[src/rtl/sdram_arbiter_pkg.sv]
// sdram_arbiter_pkg: shared constants for the SDRAM port arbiter.
// FSM state encodings and the default port count.
package sdram_arbiter_pkg;
    localparam logic [1:0] ST_IDLE  = 2'd0;
    localparam logic [1:0] ST_ISSUE = 2'd1;
    localparam logic [1:0] ST_RESP  = 2'd2;
    localparam int         DEF_NUM_PORTS = 3;
endpackage

[src/rtl/sdram_arbiter_rr_pick.sv]
// rr_pick: combinational round-robin picker.
// Returns the first requesting port after last_ptr, wrapping mod NUM_PORTS.
module rr_pick #(
    parameter int NUM_PORTS = 3,
    parameter int PTR_W     = 2
) (
    input  logic [NUM_PORTS-1:0] req,
    input  logic [PTR_W-1:0]     last_ptr,
    output logic                 any,
    output logic [PTR_W-1:0]     idx,
    output logic [NUM_PORTS-1:0] onehot
);
    int c;

    // Walk candidates farthest-first so the nearest requester after last_ptr wins.
    always_comb begin
        any    = 1'b0;
        idx    = '0;
        onehot = '0;
        c      = 0;
        for (int k = NUM_PORTS; k >= 1; k--) begin
            c = (int'(last_ptr) + k) % NUM_PORTS;
            if (req[c]) begin
                any       = 1'b1;
                idx       = PTR_W'(c);
                onehot    = '0;
                onehot[c] = 1'b1;
            end
        end
    end
endmodule

[src/rtl/sdram_arbiter.sv]
// sdram_arbiter: shares one SDRAM controller among NUM_PORTS requesters,
// one transaction at a time, with request fields registered for the whole
// transaction. Optional macro SDRAM_ARB_PRIO0_EN gives port 0 absolute
// priority; the remaining ports rotate among themselves.
module sdram_arbiter
    import sdram_arbiter_pkg::*;
#(
    parameter int NUM_PORTS = DEF_NUM_PORTS,
    parameter int PTR_W     = 2
) (
    input  logic                    clk,
    input  logic                    rst,
    input  logic [NUM_PORTS-1:0]    s_valid,
    output logic [NUM_PORTS-1:0]    s_ready,
    input  logic [NUM_PORTS*32-1:0] s_addr,
    input  logic [NUM_PORTS*32-1:0] s_wdata,
    input  logic [NUM_PORTS*4-1:0]  s_wstrb,
    output logic [31:0]             s_rdata,
    output logic                    m_valid,
    input  logic                    m_ready,
    output logic [31:0]             m_addr,
    output logic [31:0]             m_wdata,
    output logic [3:0]              m_wstrb,
    input  logic [31:0]             m_rdata,
    input  logic                    init_done,
    output logic [NUM_PORTS-1:0]    grant
);
    logic [1:0]           state_q, state_d;
    logic [PTR_W-1:0]     last_ptr_q, last_ptr_d;
    logic [NUM_PORTS-1:0] grant_q, grant_d;
    logic [NUM_PORTS-1:0] s_ready_q, s_ready_d;
    logic [31:0]          s_rdata_q, s_rdata_d;
    logic                 m_valid_q, m_valid_d;
    logic [31:0]          m_addr_q, m_addr_d;
    logic [31:0]          m_wdata_q, m_wdata_d;
    logic [3:0]           m_wstrb_q, m_wstrb_d;

    logic [NUM_PORTS-1:0] pick_req, pick_oh, win_oh;
    logic                 pick_any, win_any, win_upd;
    logic [PTR_W-1:0]     pick_idx, win_idx;

    rr_pick #(.NUM_PORTS(NUM_PORTS), .PTR_W(PTR_W)) u_pick (
        .req      (pick_req),
        .last_ptr (last_ptr_q),
        .any      (pick_any),
        .idx      (pick_idx),
        .onehot   (pick_oh)
    );

    // Winner selection: optional port-0 override in front of the rotation.
    always_comb begin
`ifdef SDRAM_ARB_PRIO0_EN
        pick_req    = s_valid;
        pick_req[0] = 1'b0;
        if (s_valid[0]) begin
            win_any = 1'b1;
            win_idx = '0;
            win_oh  = NUM_PORTS'(1);
            win_upd = 1'b0;       // port 0 does not disturb the rotation
        end else begin
            win_any = pick_any;
            win_idx = pick_idx;
            win_oh  = pick_oh;
            win_upd = 1'b1;
        end
`else
        pick_req = s_valid;
        win_any  = pick_any;
        win_idx  = pick_idx;
        win_oh   = pick_oh;
        win_upd  = 1'b1;
`endif
    end

    // Next-state: IDLE grants and latches fields, ISSUE waits for completion, RESP drops grant.
    always_comb begin
        state_d    = state_q;
        last_ptr_d = last_ptr_q;
        grant_d    = grant_q;
        s_ready_d  = '0;
        s_rdata_d  = s_rdata_q;
        m_valid_d  = m_valid_q;
        m_addr_d   = m_addr_q;
        m_wdata_d  = m_wdata_q;
        m_wstrb_d  = m_wstrb_q;
        case (state_q)
            ST_IDLE: begin
                if (init_done && win_any) begin
                    for (int i = 0; i < NUM_PORTS; i++) begin
                        if (win_idx == PTR_W'(i)) begin
                            m_addr_d  = s_addr[32*i +: 32];
                            m_wdata_d = s_wdata[32*i +: 32];
                            m_wstrb_d = s_wstrb[4*i +: 4];
                        end
                    end
                    grant_d   = win_oh;
                    m_valid_d = 1'b1;
                    state_d   = ST_ISSUE;
                    if (win_upd) last_ptr_d = win_idx;
                end
            end
            ST_ISSUE: begin
                if (m_ready) begin
                    m_valid_d = 1'b0;
                    s_rdata_d = m_rdata;
                    s_ready_d = grant_q;
                    state_d   = ST_RESP;
                end
            end
            ST_RESP: begin
                grant_d = '0;
                state_d = ST_IDLE;
            end
            default: begin
                grant_d   = '0;
                m_valid_d = 1'b0;
                state_d   = ST_IDLE;
            end
        endcase
    end

    // State registers with synchronous reset.
    always_ff @(posedge clk) begin
        if (rst) begin
            state_q    <= ST_IDLE;
            last_ptr_q <= PTR_W'(NUM_PORTS-1);
            grant_q    <= '0;
            s_ready_q  <= '0;
            s_rdata_q  <= '0;
            m_valid_q  <= 1'b0;
            m_addr_q   <= '0;
            m_wdata_q  <= '0;
            m_wstrb_q  <= '0;
        end else begin
            state_q    <= state_d;
            last_ptr_q <= last_ptr_d;
            grant_q    <= grant_d;
            s_ready_q  <= s_ready_d;
            s_rdata_q  <= s_rdata_d;
            m_valid_q  <= m_valid_d;
            m_addr_q   <= m_addr_d;
            m_wdata_q  <= m_wdata_d;
            m_wstrb_q  <= m_wstrb_d;
        end
    end

    assign s_ready = s_ready_q;
    assign s_rdata = s_rdata_q;
    assign m_valid = m_valid_q;
    assign m_addr  = m_addr_q;
    assign m_wdata = m_wdata_q;
    assign m_wstrb = m_wstrb_q;
    assign grant   = grant_q;
endmodule
[config.mk]
export PLATFORM = ihp-sg13g2
export DESIGN_NAME = sdram_arbiter
export DESIGN_NICKNAME = d
export VERILOG_FILES = /design/src/rtl/sdram_arbiter_pkg.sv /design/src/rtl/sdram_arbiter_rr_pick.sv /design/src/rtl/sdram_arbiter.sv
export SDC_FILE = /design/constraint.sdc
export NUM_CORES = 1
export LEC_CHECK = 0
export BUFFER_PORTS_ARGS = -buffer_cell sg13g2_buf_2
export CAP_MARGIN = 5
export CORE_MARGIN = 20
export CORE_UTILIZATION = 48
export DETAILED_ROUTE_END_ITERATION = 7
export PLACE_DENSITY_LB_ADDON = 0.12
export SYNTH_ARGS = -nofsm -noshare
export SYNTH_HDL_FRONTEND = slang
export SYNTH_SLANG_ARGS = --single-unit
export TNS_END_PERCENT = 20
[constraint.sdc]
create_clock -name clk -period 1.5 [get_ports clk]
set_input_delay 0.075 -clock clk [delete_from_list [all_inputs] [get_ports clk]]
set_output_delay 0.075 -clock clk [all_outputs]
set_load 0.02 [all_outputs]
== Yosys cells after proc, flatten, opt, wreduce, memory -nomap -nowiden ==
Cells that the tools add are included.
Widths: inputs -> output; s select.

* Register bits after elaboration: 111
* Bits in latches: 0
* Memory bits (writable): 0
* ROM bits: 0
* Word-level logic and storage cells: 85
* Memories: 0

* Add/sub/neg operators: 3
* $mul: 0
* Divide/modulo/power cells: 3
* Order comparisons: 6
* Equal/unequal tests: 6
* Shifts and indexed selects: 0
* Multiplexer cells: 41
* Bitwise logic cells: 3
* Reductions and logical operators: 14

{| class="wikitable"
|+ Operators by type and width
! operator !! count
|-
| $mux 32 || 6
|-
| $ge 32x1->1 const B || 3
|-
| $lt 32x4->1 const B || 3
|-
| $mod 32x3->32 const B || 3
|-
| $mux 1 || 14
|-
| $mux 3 || 4
|-
| $mux 4 || 3
|-
| $mux 2 || 5
|-
| $reduce_and 2->1 || 4
|-
| $add 2x2->3 const B || 2
|-
| $bmux 1 s2 || 3
|-
| $demux 1 s2 || 3
|-
| $pmux 3 s2 || 1
|-
| $reduce_and 3->1 || 2
|-
| $eq 2x1->1 const B || 2
|-
| $eq 2x2->1 const B || 2
|-
| $logic_and 1x1->1 || 4
|-
| $logic_not 2->1 || 2
|-
| $ne 2x2->1 const B || 2
|-
| $pmux 2 s2 || 1
|-
| $add 2x1->3 const B || 1
|-
| $not 1->1 || 3
|-
| $pmux 1 s3 || 1
|-
| $reduce_bool 3->1 || 1
|-
| $reduce_or 3->1 || 1
|}

== Depth between registers and ports, before layout ==
Gate-level depths: netlist (run 1).

* Word-level depth: 12
* Depth in mapped cells: 9

== Cells and area by module ==
A second synthesis (run 1) with hierarchy kept.

* Cell total of the unflattened synthesis: 650
* Area total of the unflattened synthesis: 11220.2 sq um

{| class="wikitable"
|+ By module, submodules not included
! module !! instances !! cells an instance !! area each (sq um) !! seq. area each (sq um)
|-
| sdram_arbiter || 1 || 634 || 11082.3 || 5437.8
|-
| rr_pick || 1 || 16 || 137.9 || 0.0
|}

== Worst setup path after synthesis (run 1) ==
OpenSTA, ideal clock, no wires.

* Path kind: register -> register
* Start point: register last_ptr_q[1]
* End point: register m_wdata_q[0] (netlist: m_wdata[0])
* Library setup time: 0.123 ns
* Data arrival time: 0.860 ns
* Slack: 0.516 ns
* Cell stages (with the launch flop): 10
* Buffers on the path: 4
* Clock period less this slack: 0.984 ns
* Cell sequence: dfrbpq_1 > nand2_1 > buf_4 > nor2_1 > or3_1 > buf_4 > buf_8 > buf_8 > a22oi_1 > o21ai_1

* Cells in the longest elaborated chain, start to end: 11
* Elaborated cells between the ends (all ways): 29
* Classes of those cells: 3 x add/sub; 3 x div; 2 x eq/ne; 17 x mux; 4 x reduce/logical

{| class="wikitable"
|+ Ends and longest elaborated chain
! item !! line !! RTL
|-
| from (decl) || sdram_arbiter.sv:29 || <nowiki>logic [PTR_W-1:0] last_ptr_q, last_ptr_d;</nowiki>
|-
| from (signal assigned) || sdram_arbiter.sv:126 || <nowiki>last_ptr_q <= PTR_W'(NUM_PORTS-1);</nowiki>
|-
| from (signal assigned) || sdram_arbiter.sv:136 || <nowiki>last_ptr_q <= last_ptr_d;</nowiki>
|-
| $add 2x2->3 || sdram_arbiter_rr_pick.sv:22 || <nowiki>c = (int'(last_ptr) + k) % NUM_PORTS;</nowiki>
|-
| $mod 32x3->32 || sdram_arbiter_rr_pick.sv:22 ||
|-
| $bmux 1 s2 || sdram_arbiter_rr_pick.sv:23 || <nowiki>if (req[c]) begin</nowiki>
|-
| $mux 1 (not written as such) (2 in a row) || sdram_arbiter_rr_pick.sv:23 ||
|-
| $mux 2 (3 in a row) || sdram_arbiter_rr_pick.sv:23 ||
|-
| $eq 2x1->1 (tied with other cells) || sdram_arbiter.sv:90 || <nowiki>if (win_idx == PTR_W'(i)) begin</nowiki>
|-
| $reduce_bool 3->1 (no source line) / $mux 32 (equally long branches) || n/a ||
|-
| $reduce_and 3->1 (no source line) / $mux 32 (equally long branches) || n/a ||
|-
| to (signal assigned) || sdram_arbiter.sv:142 || <nowiki>m_wdata_q <= m_wdata_d;</nowiki>
|-
| to (decl) || sdram_arbiter.sv:35 || <nowiki>logic [31:0] m_wdata_q, m_wdata_d;</nowiki>
|}

Parallel ways exist; a longest one is shown, timed or not. The select of a mux whose other input is x is not followed.
A chain may end at the register's enable or synchronous reset.

== Worst setup path after layout (run 1) ==
* Start point: register last_ptr_q[0]
* End point: register m_wdata_q[26] (netlist: m_wdata[26])

The elaborated chain is that of the path after synthesis.

==> results.toml, run 1 <==
[outcome]
outcome = "complete, but fails checks"
violations = "fanout limit"

[sta]
skew_ps = 7.88
tightest_slew_ps = 239
fmax_mhz = 729
final.setup.tns_ps = 0
period_needed_ps = 1370
hold_viol_final = 0
hold_ws_ps = 14.9
timing.slew.headroom_pct = 90.5
maxSlewViolCount = 0
rsz0062_at_grt = "false"
setup_viol = 0
drv_fanout = 1
post-route-period-util_pct = 91.5

[yosys]
syn_avg_cell_area_um2 = 14.9
synth_flop_cell = "dfrbpq_1"
synth_warnings = 1
yosysUniqueCellTypes = 24
ys_ff_latch = 111
ys_seq_area_share_pct = 44.3
mappedNetlistArea_um2 = 12300
synth_cells = 823

[global_routing]
antenna_found_initial = 0
grt_first_pass_wirelength_mm = 60.7
grt_max_degree = 17
grt_pass1_vias = 8296
grt_overflow = 0
grtUsageTotal_pct = 13.7

[clocking]
postCtsHoldBufs = 92
path_clk_slew_ps = 30
clk_path_buf_depth = 2
ctsResizeCount = 0
h-tree-depth = 4
cts_made_buffers = 17
cts_tree = "done"
postCtsSetupBuffers = 0
root_buffer = "buf_8"
clock_sinks = 111
clk_latency_ps = 300

[worst_setup_path]
cp-start-kind = "register"
ff2ff_path_depth = 7
crit_type = "register to register"
critPathMaxFanout = 8
slowest_stage = "dfrbpq_1"
cp.arrival_ps = 1530
worstPathCellList = "nand2b_1 > nor2_1 > or3_1 > buf_1 > buf_1 > a22oi_1 > o21ai_1"
required_ps = 1660
end_kind = "register"
cp_common_cell = "buf_1"
crit_path_max_incr_delay_ps = 270

[die]
n_tap_cell = 0
die_h_um = 200
core_um2 = 24700
die-area_um2 = 40000
ios = 350
die-width_um = 200
std_cell_rows = 41
start_util_pct = 49.7

[detailed_routing]
dr.pass1.iters = 5
route.layer.metal2.wl_mm = 21.2
routed_wl_mm = 42.3
top_layer = "Metal5"
metal4WireLength_mm = 2.32
ant_nets = 0
via_per_inst = 5.75
route.vias.total = 8322
drc = 0
drt_iter0_drc = 588
metal3WireLength_mm = 18.7
wl_per_cell_um = 29.2

[placed_design]
dp_hpwl_mm = 32.4
port_buffers = 349
place_congestion = 0.651
dp_cells = 1338

[layout]
drive_gt1_share_pct = 26.7
syn2layout_area_growth_pct = 51.5
ff_latch_area_um2 = 5440
multi_input_comb_area_um2 = 5350
final_cells = 1448
diodes = 0
fillers = 1116
fin_nets = 1692

[power_and_ir_drop]
leakage_uw = 0.531
cellPowerDensity_nw_per_um2 = 446
irDropWorstVdd_mv = 9.82
power.total_uw = 8290

[hold_path]
hold_class = "input pin to register"
whs_path_depth = 3

[run]
max-cap-violations = 0
[placed cells by master, fill, tap and decap left out]
master	instances
or2_1	2
buf_4	2
nor2_2	1
buf_8	6
inv_1	69
nor2_1	5
inv_2	1
buf_2	359
nor2b_1	5
nand2_1	71
dfrbpq_1	111
buf_16	16
o21ai_1	210
dlygate4sd3_1	92
buf_1	130
inv_4	2
nand3b_1	69
tiehi	111
nand3_1	1
or3_1	2
a21oi_1	40
a22oi_1	136
and2_1	4
a21o_1	1
nand2b_1	2
[final cells by class]
class	instances	area share [%]
inverter	71	2.15
clock buffer	17	4.03
multi-input combinational	549	28.8
sequential	111	29.2
timing repair buffer	588	31.5
tie	111	4.33
clock inverter	1	0.0293
[through the flow]
step / utilization, % / setup WS [ps] / cell area [µm²]
2_1_floorplan: - / 516 / 13100
3_3_place_gp: 66.1 / 197 / 16300
3_5_place_dp: 66.2 / 156 / 16300
4_1_cts: 75.3 / 148 / 18600
5_1_grt: 75.3 / 6.06 / 18600
6_report: 75.3 / 128 / 18600
[report_power, final]
part | switching (µW) | total (µW) | internal [µW]
clock | 866 | 2470 | 1600
combinational | 810 | 1500 | 686
sequential | 71.7 | 4330 | 4260
total | 1750 | 8290 | 6540
[worst max-delay path: cells and delay by family, from the launching register on]
family,cells,cell delay (ps)
AOI/OAI and AO/OA,2,280
and+or+nand+nor,3,290
DFF,1,270
buffers and inverters,2,390
[logic make-up after synthesis]
kind of cell / after synthesis / share of synthesized area (%)
AO/OA/AOI/OAI: 387 / 30.6
AND/OR/NAND/NOR: 162 / 13.0
buffers and inverters: 162 / 12.1
flip-flops: 111 / 44.3
other: 1 / 0.0591
[routing by layer]
layer | up-vias | global-route usage, %
Metal2 | 3805 | 34.2
Metal5 | - | 0.0795
Metal1 | 4166 | -
Metal3 | 343 | 21.1
Metal4 | 8 | 0.840
[final timing paths]
kind                                    end  slack (ps)          start
worst min register to register   s_ready[1]         280       grant[1]
worst min-delay path             m_wstrb[0]          10     s_wstrb[8]
worst max-delay path            m_wdata[26]         130  last_ptr_q[0]
worst max register to register  m_wdata[26]         130  last_ptr_q[0]
[registers in the layout, summed over array words and instances, names as in the netlist]
| signal | flops |
|---|---|
| m_addr | 32 |
| s_ready | 3 |
| m_valid | 1 |
| last_ptr_q | 2 |
| m_wdata | 32 |
| s_rdata | 32 |
| state_q | 2 |
| m_wstrb | 4 |
| grant | 3 |
[synth_stat cells, types with 2 or more instances]
master / instances / area share [%]
a22oi_1: 136 / 12
nand2b_1: 2 / 0.15
buf_1: 32 / 1.9
and2_1: 4 / 0.30
or2_1: 2 / 0.15
buf_8: 11 / 2.1
buf_2: 31 / 2.3
buf_16: 2 / 0.74
nand3b_1: 69 / 7.1
nor2_1: 5 / 0.30
o21ai_1: 210 / 16
a21oi_1: 40 / 3.0
or3_1: 2 / 0.21
dfrbpq_1: 111 / 44
buf_4: 15 / 1.8
inv_4: 2 / 0.18
inv_1: 68 / 3.0
nor2b_1: 5 / 0.37
nand2_1: 71 / 4.2
Note: power is estimated with default switching activity, not from simulation.
==> run 2, diff against run 1 <==
--- a/config.mk
+++ b/config.mk
@@ -6,9 +6,10 @@
 export NUM_CORES = 1
 export LEC_CHECK = 0
 export BUFFER_PORTS_ARGS = -buffer_cell sg13g2_buf_2
-export CAP_MARGIN = 5
-export CORE_MARGIN = 20
-export CORE_UTILIZATION = 48
+export CELL_PAD_IN_SITES_DETAIL_PLACEMENT = 2
+export CELL_PAD_IN_SITES_GLOBAL_PLACEMENT = 2
+export CORE_MARGIN = 25
+export CORE_UTILIZATION = 31
 export DETAILED_ROUTE_END_ITERATION = 7
 export PLACE_DENSITY_LB_ADDON = 0.12
 export SYNTH_ARGS = -nofsm -noshare
==> run 2 against run 1 <==
Sequential power about the same; clock-buffer cell count did not move; highest routed layer is now Metal4; the flow still finishes with violations (fanout limit); wire length rose by 25%; design area increased by 2.8%; total power rose by 2.6%; die area rose by 55%; worst setup slack got worse by 98 ps; critical path depth rose by 1; non-clock buffer count up 28; via count grew 0.81%.
==> results.toml, run 2 (synthesis gave the netlist of run 1 again) <==
[outcome]
outcome = "complete, but fails checks"
violations = "fanout limit"

[die]
std_cell_rows = 52
start_util_pct = 31.5
die_h_um = 249
core_um2 = 39000
die-area_um2 = 62000
ios = 350
die-width_um = 249
n_tap_cell = 0

[layout]
fillers = 2597
fin_nets = 1720
diodes = 0
drive_gt1_share_pct = 27.2
syn2layout_area_growth_pct = 55.8
final_cell_mix = "buf_2, o21ai_1, a22oi_1"
final_common_cell = "buf_2"
final_area_um2 = 19100

[clocking]
cts_tree = "done"
clock_sinks = 111
cts_made_buffers = 17
path_clk_slew_ps = 30
root_buffer = "buf_8"
h-tree-depth = 4
clk_latency_ps = 310
clk_path_buf_depth = 2
postCtsSetupBuffers = 0

[placed_design]
placed_area_um2 = 16300
place_congestion = 0.591
dp_hpwl_mm = 39.8
pre_cts_ws_ps = 125
port_buffers = 349

[worst_setup_path]
slowest_stage = "dfrbpq_1"
crit_path_max_incr_delay_ps = 270
worstPathCellList = "nand2b_1 > nor2_1 > or3_1 > buf_2 > buf_1 > buf_1 > a22oi_1 > o21ai_1"
cp_common_cell = "buf_1"
crit_type = "register to register"
cp-start-kind = "register"
required_ps = 1670
cp.arrival_ps = 1640
critPathMaxFanout = 8
end_kind = "register"
ff2ff_setup_slack_ps = 30

[sta]
fmax_mhz = 680
hold_ws_ps = 14.7
hold_viol_final = 0
skew_ps = 19.2
maxSlewViolCount = 0
period_needed_ps = 1470
setup_viol = 0
post-route-period-util_pct = 98.0
drv_fanout = 1
tightest_slew_ps = 221
layout_setup_ws_ps = 29.8
timing.slew.headroom_pct = 91.2

[global_routing]
grt_max_degree = 17
grt_pass1_vias = 9342
antenna_found_initial = 0
grtUsageTotal_pct = 10.7
grt_overflow = 0
grt_first_pass_wirelength_mm = 74.3

[detailed_routing]
wl_per_cell_um = 35.8
ant_nets = 0
route.vias.total = 8389
via_per_inst = 5.68
drt_iter0_drc = 440
routed_wl_mm = 52.9
drc = 0
dr.pass1.iters = 4

[power_and_ir_drop]
leakage_uw = 1.34
cellPowerDensity_nw_per_um2 = 445
irDropWorstVdd_mv = 13.0

[hold_path]
hold_class = "input pin to register"

[run]
max-cap-violations = 0
-- run 2: through the flow --
| step | util [%] | cells | total power, µW | TNS (ps) |
|---|---|---|---|---|
| final | 49.1 | 1476 | 8500 | 0 |
| after global routing | 49.1 | 1476 | 8820 | -13.9 |
| after CTS | 48.4 | 1461 | 8480 | 0 |
| after detailed placement | 41.9 | 1334 | 5730 | 0 |
| after global placement | 41.9 | 1333 | 5700 | 0 |
| after floorplan | - | 933 | 5110 | 0 |
-- run 2: power by group --
part | internal, µW | switching, µW
Sequential | 4250 | 73.0
Combinational | 736 | 878
Clock | 1600 | 957
-- run 2: cell type report --
type / count / area [µm²] / area share [%]
Clock buffer: 17 / 749 / 3.92
Clock inverter: 1 / 5.44 / 0.0285
Inverter: 71 / 399 / 2.09
Multi-Input combinational cell: 549 / 5350 / 28.0
Sequential cell: 111 / 5440 / 28.4
Tie cell: 111 / 806 / 4.21
Timing Repair Buffer: 616 / 6370 / 33.3
-- run 2: final timing paths --
path | start | end | depth (start not counted)
max | last_ptr_q[0] | m_addr[0] | 8
min | s_addr[91] | m_addr[27] | 3
max reg2reg | last_ptr_q[0] | m_addr[0] | 8
min reg2reg | grant[1] | s_ready[1] | 1
-- run 2: per-layer routing --
layer | part of all wire [%] | wire length (µm) | GRT usage, %
Metal5 | 0 | 0 | 0
Metal3 | 44 | 23400 | 17.3
Metal2 | 54 | 28600 | 26.5
Metal4 | 1.7 | 903 | 0.0630
-- run 2: critical path, delay by kind of cell (launching register included) --
family / cells / cell delay [ps]
AO/OA/AOI/OAI: 2 / 300
buffers and inverters: 3 / 450
AND/OR/NAND/NOR: 3 / 330
flip-flops: 1 / 270
-- run 2: timing repair --
item | 4_1_cts | 5_1_grt
hold endpoints to repair | 80 | 11
setup endpoints to repair | 0 | 7
hold buffers | 109 | 15
resized for setup | 0 | 1
==> run 3, diff against run 2 <==
--- a/config.mk
+++ b/config.mk
@@ -5,11 +5,12 @@
 export SDC_FILE = /design/constraint.sdc
 export NUM_CORES = 1
 export LEC_CHECK = 0
+export ABC_AREA = 1
 export BUFFER_PORTS_ARGS = -buffer_cell sg13g2_buf_2
 export CELL_PAD_IN_SITES_DETAIL_PLACEMENT = 2
 export CELL_PAD_IN_SITES_GLOBAL_PLACEMENT = 2
 export CORE_MARGIN = 25
-export CORE_UTILIZATION = 31
+export CORE_UTILIZATION = 30
 export DETAILED_ROUTE_END_ITERATION = 7
 export PLACE_DENSITY_LB_ADDON = 0.12
 export SYNTH_ARGS = -nofsm -noshare
==> run 3 against run 2 <==
Sequential share of layout area is 1.4 points higher; register-to-register slack better by 100 ps; the run still ends with fanout limit unresolved; clock skew is 8.3 ps lower; die area shrank 0.28%; cell count increased by 0.95%; non-clock buffer count is 65 lower; sequential cell count is the same; first-iteration DRC count down 14%; total power increased by 3.6%.
==> results.toml, run 3 <==
[outcome]
outcome = "complete, but fails checks"
violations = "fanout limit"

[detailed_routing]
via_per_inst = 5.22
routed_wl_mm = 48.1
wl_per_cell_um = 32.3
ant_nets = 0
metal3WireLength_mm = 20.9
drt_iter0_drc = 380
route.vias.total = 7776
route.layer.metal2.wl_mm = 26.0
metal4WireLength_mm = 1.14
dr.pass1.iters = 4
drc = 0

[worst_setup_path]
crit_path_end = "m_wdata[1]"
startpoint = "last_ptr_q[1]"
ff2ff_path_depth = 9
crit_path_max_incr_delay_ps = 200
critPathMaxFanout = 7
crit-reg2reg-launch = "last_ptr_q[1]"
ff2ff_setup_slack_ps = 130
slowest_stage = "dfrbpq_2"
crit_type = "register to register"
cp_common_cell = "nand3_1"
worstPathCellList = "xnor2_1 > a21oi_2 > nand3_1 > buf_4 > buf_4 > buf_2 > nand3_1 > nand3_1 > a21oi_1"
required_ps = 1680
r2r_end = "m_wdata[1]"
cp-start-kind = "register"
cp.arrival_ps = 1540
end_kind = "register"

[sta]
tightest_slew_ps = 273
skew_ps = 10.9
maxSlewViolCount = 0
drv_fanout = 1
post-route-period-util_pct = 91.2
final.setup.tns_ps = 0
period_needed_ps = 1370
rsz0062_at_grt = "true"
fmax_mhz = 731
timing.slew.headroom_pct = 89.1
setup_viol = 0
hold_viol_final = 0
hold_ws_ps = 10.9

[yosys]
syn_avg_cell_area_um2 = 13.4
synth_xor_xnor_area_share_pct = 0.123
synth_common_cells = "inv_1, a21oi_1, nand3_1"
synth_comb_area_leader = "compound AO/OA/AOI/OAI gates"
synth.most_common_cell = "inv_1"
yosys.area_share.simple_pct = 17.5
ys_seq_area_share_pct = 45.9
synthMuxAreaShare_pct = 0
mappedNetlistArea_um2 = 11800
yosysTopAreaCellShare_pct = 45.9
synth_compound_area_share_pct = 21.3
synth_flop_cell = "dfrbpq_1"
yosysUniqueCellTypes = 22
ys_ff_latch = 111
synth_top_area_cell = "dfrbpq_1"
synth_cells = 884
synth_warnings = 1
synth_area_leaders = "dfrbpq_1, a21oi_1, nand3_1"

[power_and_ir_drop]
cellPowerDensity_nw_per_um2 = 483
irDropWorstVdd_mv = 11.6
leakage_uw = 1.37

[placed_design]
placed_area_um2 = 16100
place_congestion = 0.594
dp_hpwl_mm = 38.3
port_buffers = 349

[clocking]
cts_tree = "done"
clk_path_buf_depth = 2
path_clk_slew_ps = 30
clock_sinks = 111
clk_latency_ps = 310
cts_made_buffers = 17
root_buffer = "buf_8"
h-tree-depth = 4

[global_routing]
grt_overflow = 0
grt_first_pass_wirelength_mm = 68.9
antenna_found_initial = 0
grt_max_degree = 17
grtUsageTotal_pct = 10.1
grt_pass1_vias = 8695

[die]
std_cell_rows = 52
n_tap_cell = 0
die-width_um = 249
die-area_um2 = 61800
start_util_pct = 30.5
core_um2 = 38900
die_h_um = 249
ios = 350

[layout]
final_cell_mix = "buf_2, inv_1, a21oi_1"
drive_gt1_share_pct = 28.9
final_common_cell = "buf_2"
final_area_um2 = 18200
fillers = 2700
syn2layout_area_growth_pct = 54.1
fin_nets = 1734
fin_util_pct = 46.9
diodes = 0

[hold_path]
hold_class = "input pin to register"

[run]
max-cap-violations = 0
## run 3: changes by cell type after synthesis, sizes merged, moves of 2 or more
cell / previous run / this run
a21oi: 40 / 176
a22oi: 136 / 0
buf: 91 / 73
inv: 71 / 179
nand2: 71 / 88
nand3: 1 / 141
nand3b: 69 / 1
nand4: 0 / 2
nor2b: 5 / 0
o21ai: 210 / 101
or2: 2 / 0
or3: 2 / 0
## run 3: layout make-up
type	instances	area [µm²]	share of cell area, %
Clock buffer	17	749	4.11
Multi-Input combinational cell	520	4620	25.3
Timing Repair Buffer	551	5640	30.9
Sequential cell	111	5440	29.8
Clock inverter	1	5.44	0.0298
Tie cell	111	806	4.41
Inverter	179	987	5.41
## run 3: kinds of logic after synthesis
| logic type | count (synthesis) |
|---|---|
| AO/OA/AOI/OAI | 277 |
| buffers and inverters | 252 |
| AND/OR/NAND/NOR | 242 |
| flip-flops | 111 |
| XOR/XNOR | 1 |
| other | 1 |
## run 3: worst min-delay path by stage
stage / from / end / slack, ps / cells past startpoint
after global placement: rst / state_q[0] / 250 / 2
after global routing: s_wdata[88] / m_wdata[24] / 7 / 3
after floorplan: m_ready / state_q[0] / 210 / 2
after detailed placement: rst / m_valid / 260 / 2
after CTS: s_addr[79] / m_addr[15] / 0.8 / 3
final: s_wdata[88] / m_wdata[24] / 10 / 3
## run 3: metal layers
layer | share of wire (%) | global-route usage, %
Metal5 | 0 | 0
Metal4 | 2.4 | 0.0912
Metal3 | 44 | 15.8
Metal2 | 54 | 25.5
## run 3: repair_timing
action	4_1_cts	5_1_grt
setup buffers	0	2
gates resized for setup	0	21
endpoints found under the hold margin	84	0
hold buffers	80	0
endpoints found under the setup margin	0	50
## run 3: per-stage QoR
stage | setup WS (ps) | cells | power, µW
floorplan | 357 | 994 | 5420
global placement | 79.0 | 1390 | 6140
detailed placement | 34.6 | 1390 | 6180
CTS | 0.548 | 1488 | 8840
global route | -6.98 | 1490 | 9210
finish | 132 | 1490 | 8810
## run 3: critical path: cells and delay by family (launching register included)
kind	cells	cell delay [ps]
simple gates	3	340
buf+inv	3	340
compound gates	2	210
xor+xnor	1	150
flops	1	200
## run 3: power by group
group | internal [µW] | switching (µW)
logic | 812 | 1070
registers | 4330 | 93.4
clock network | 1600 | 901
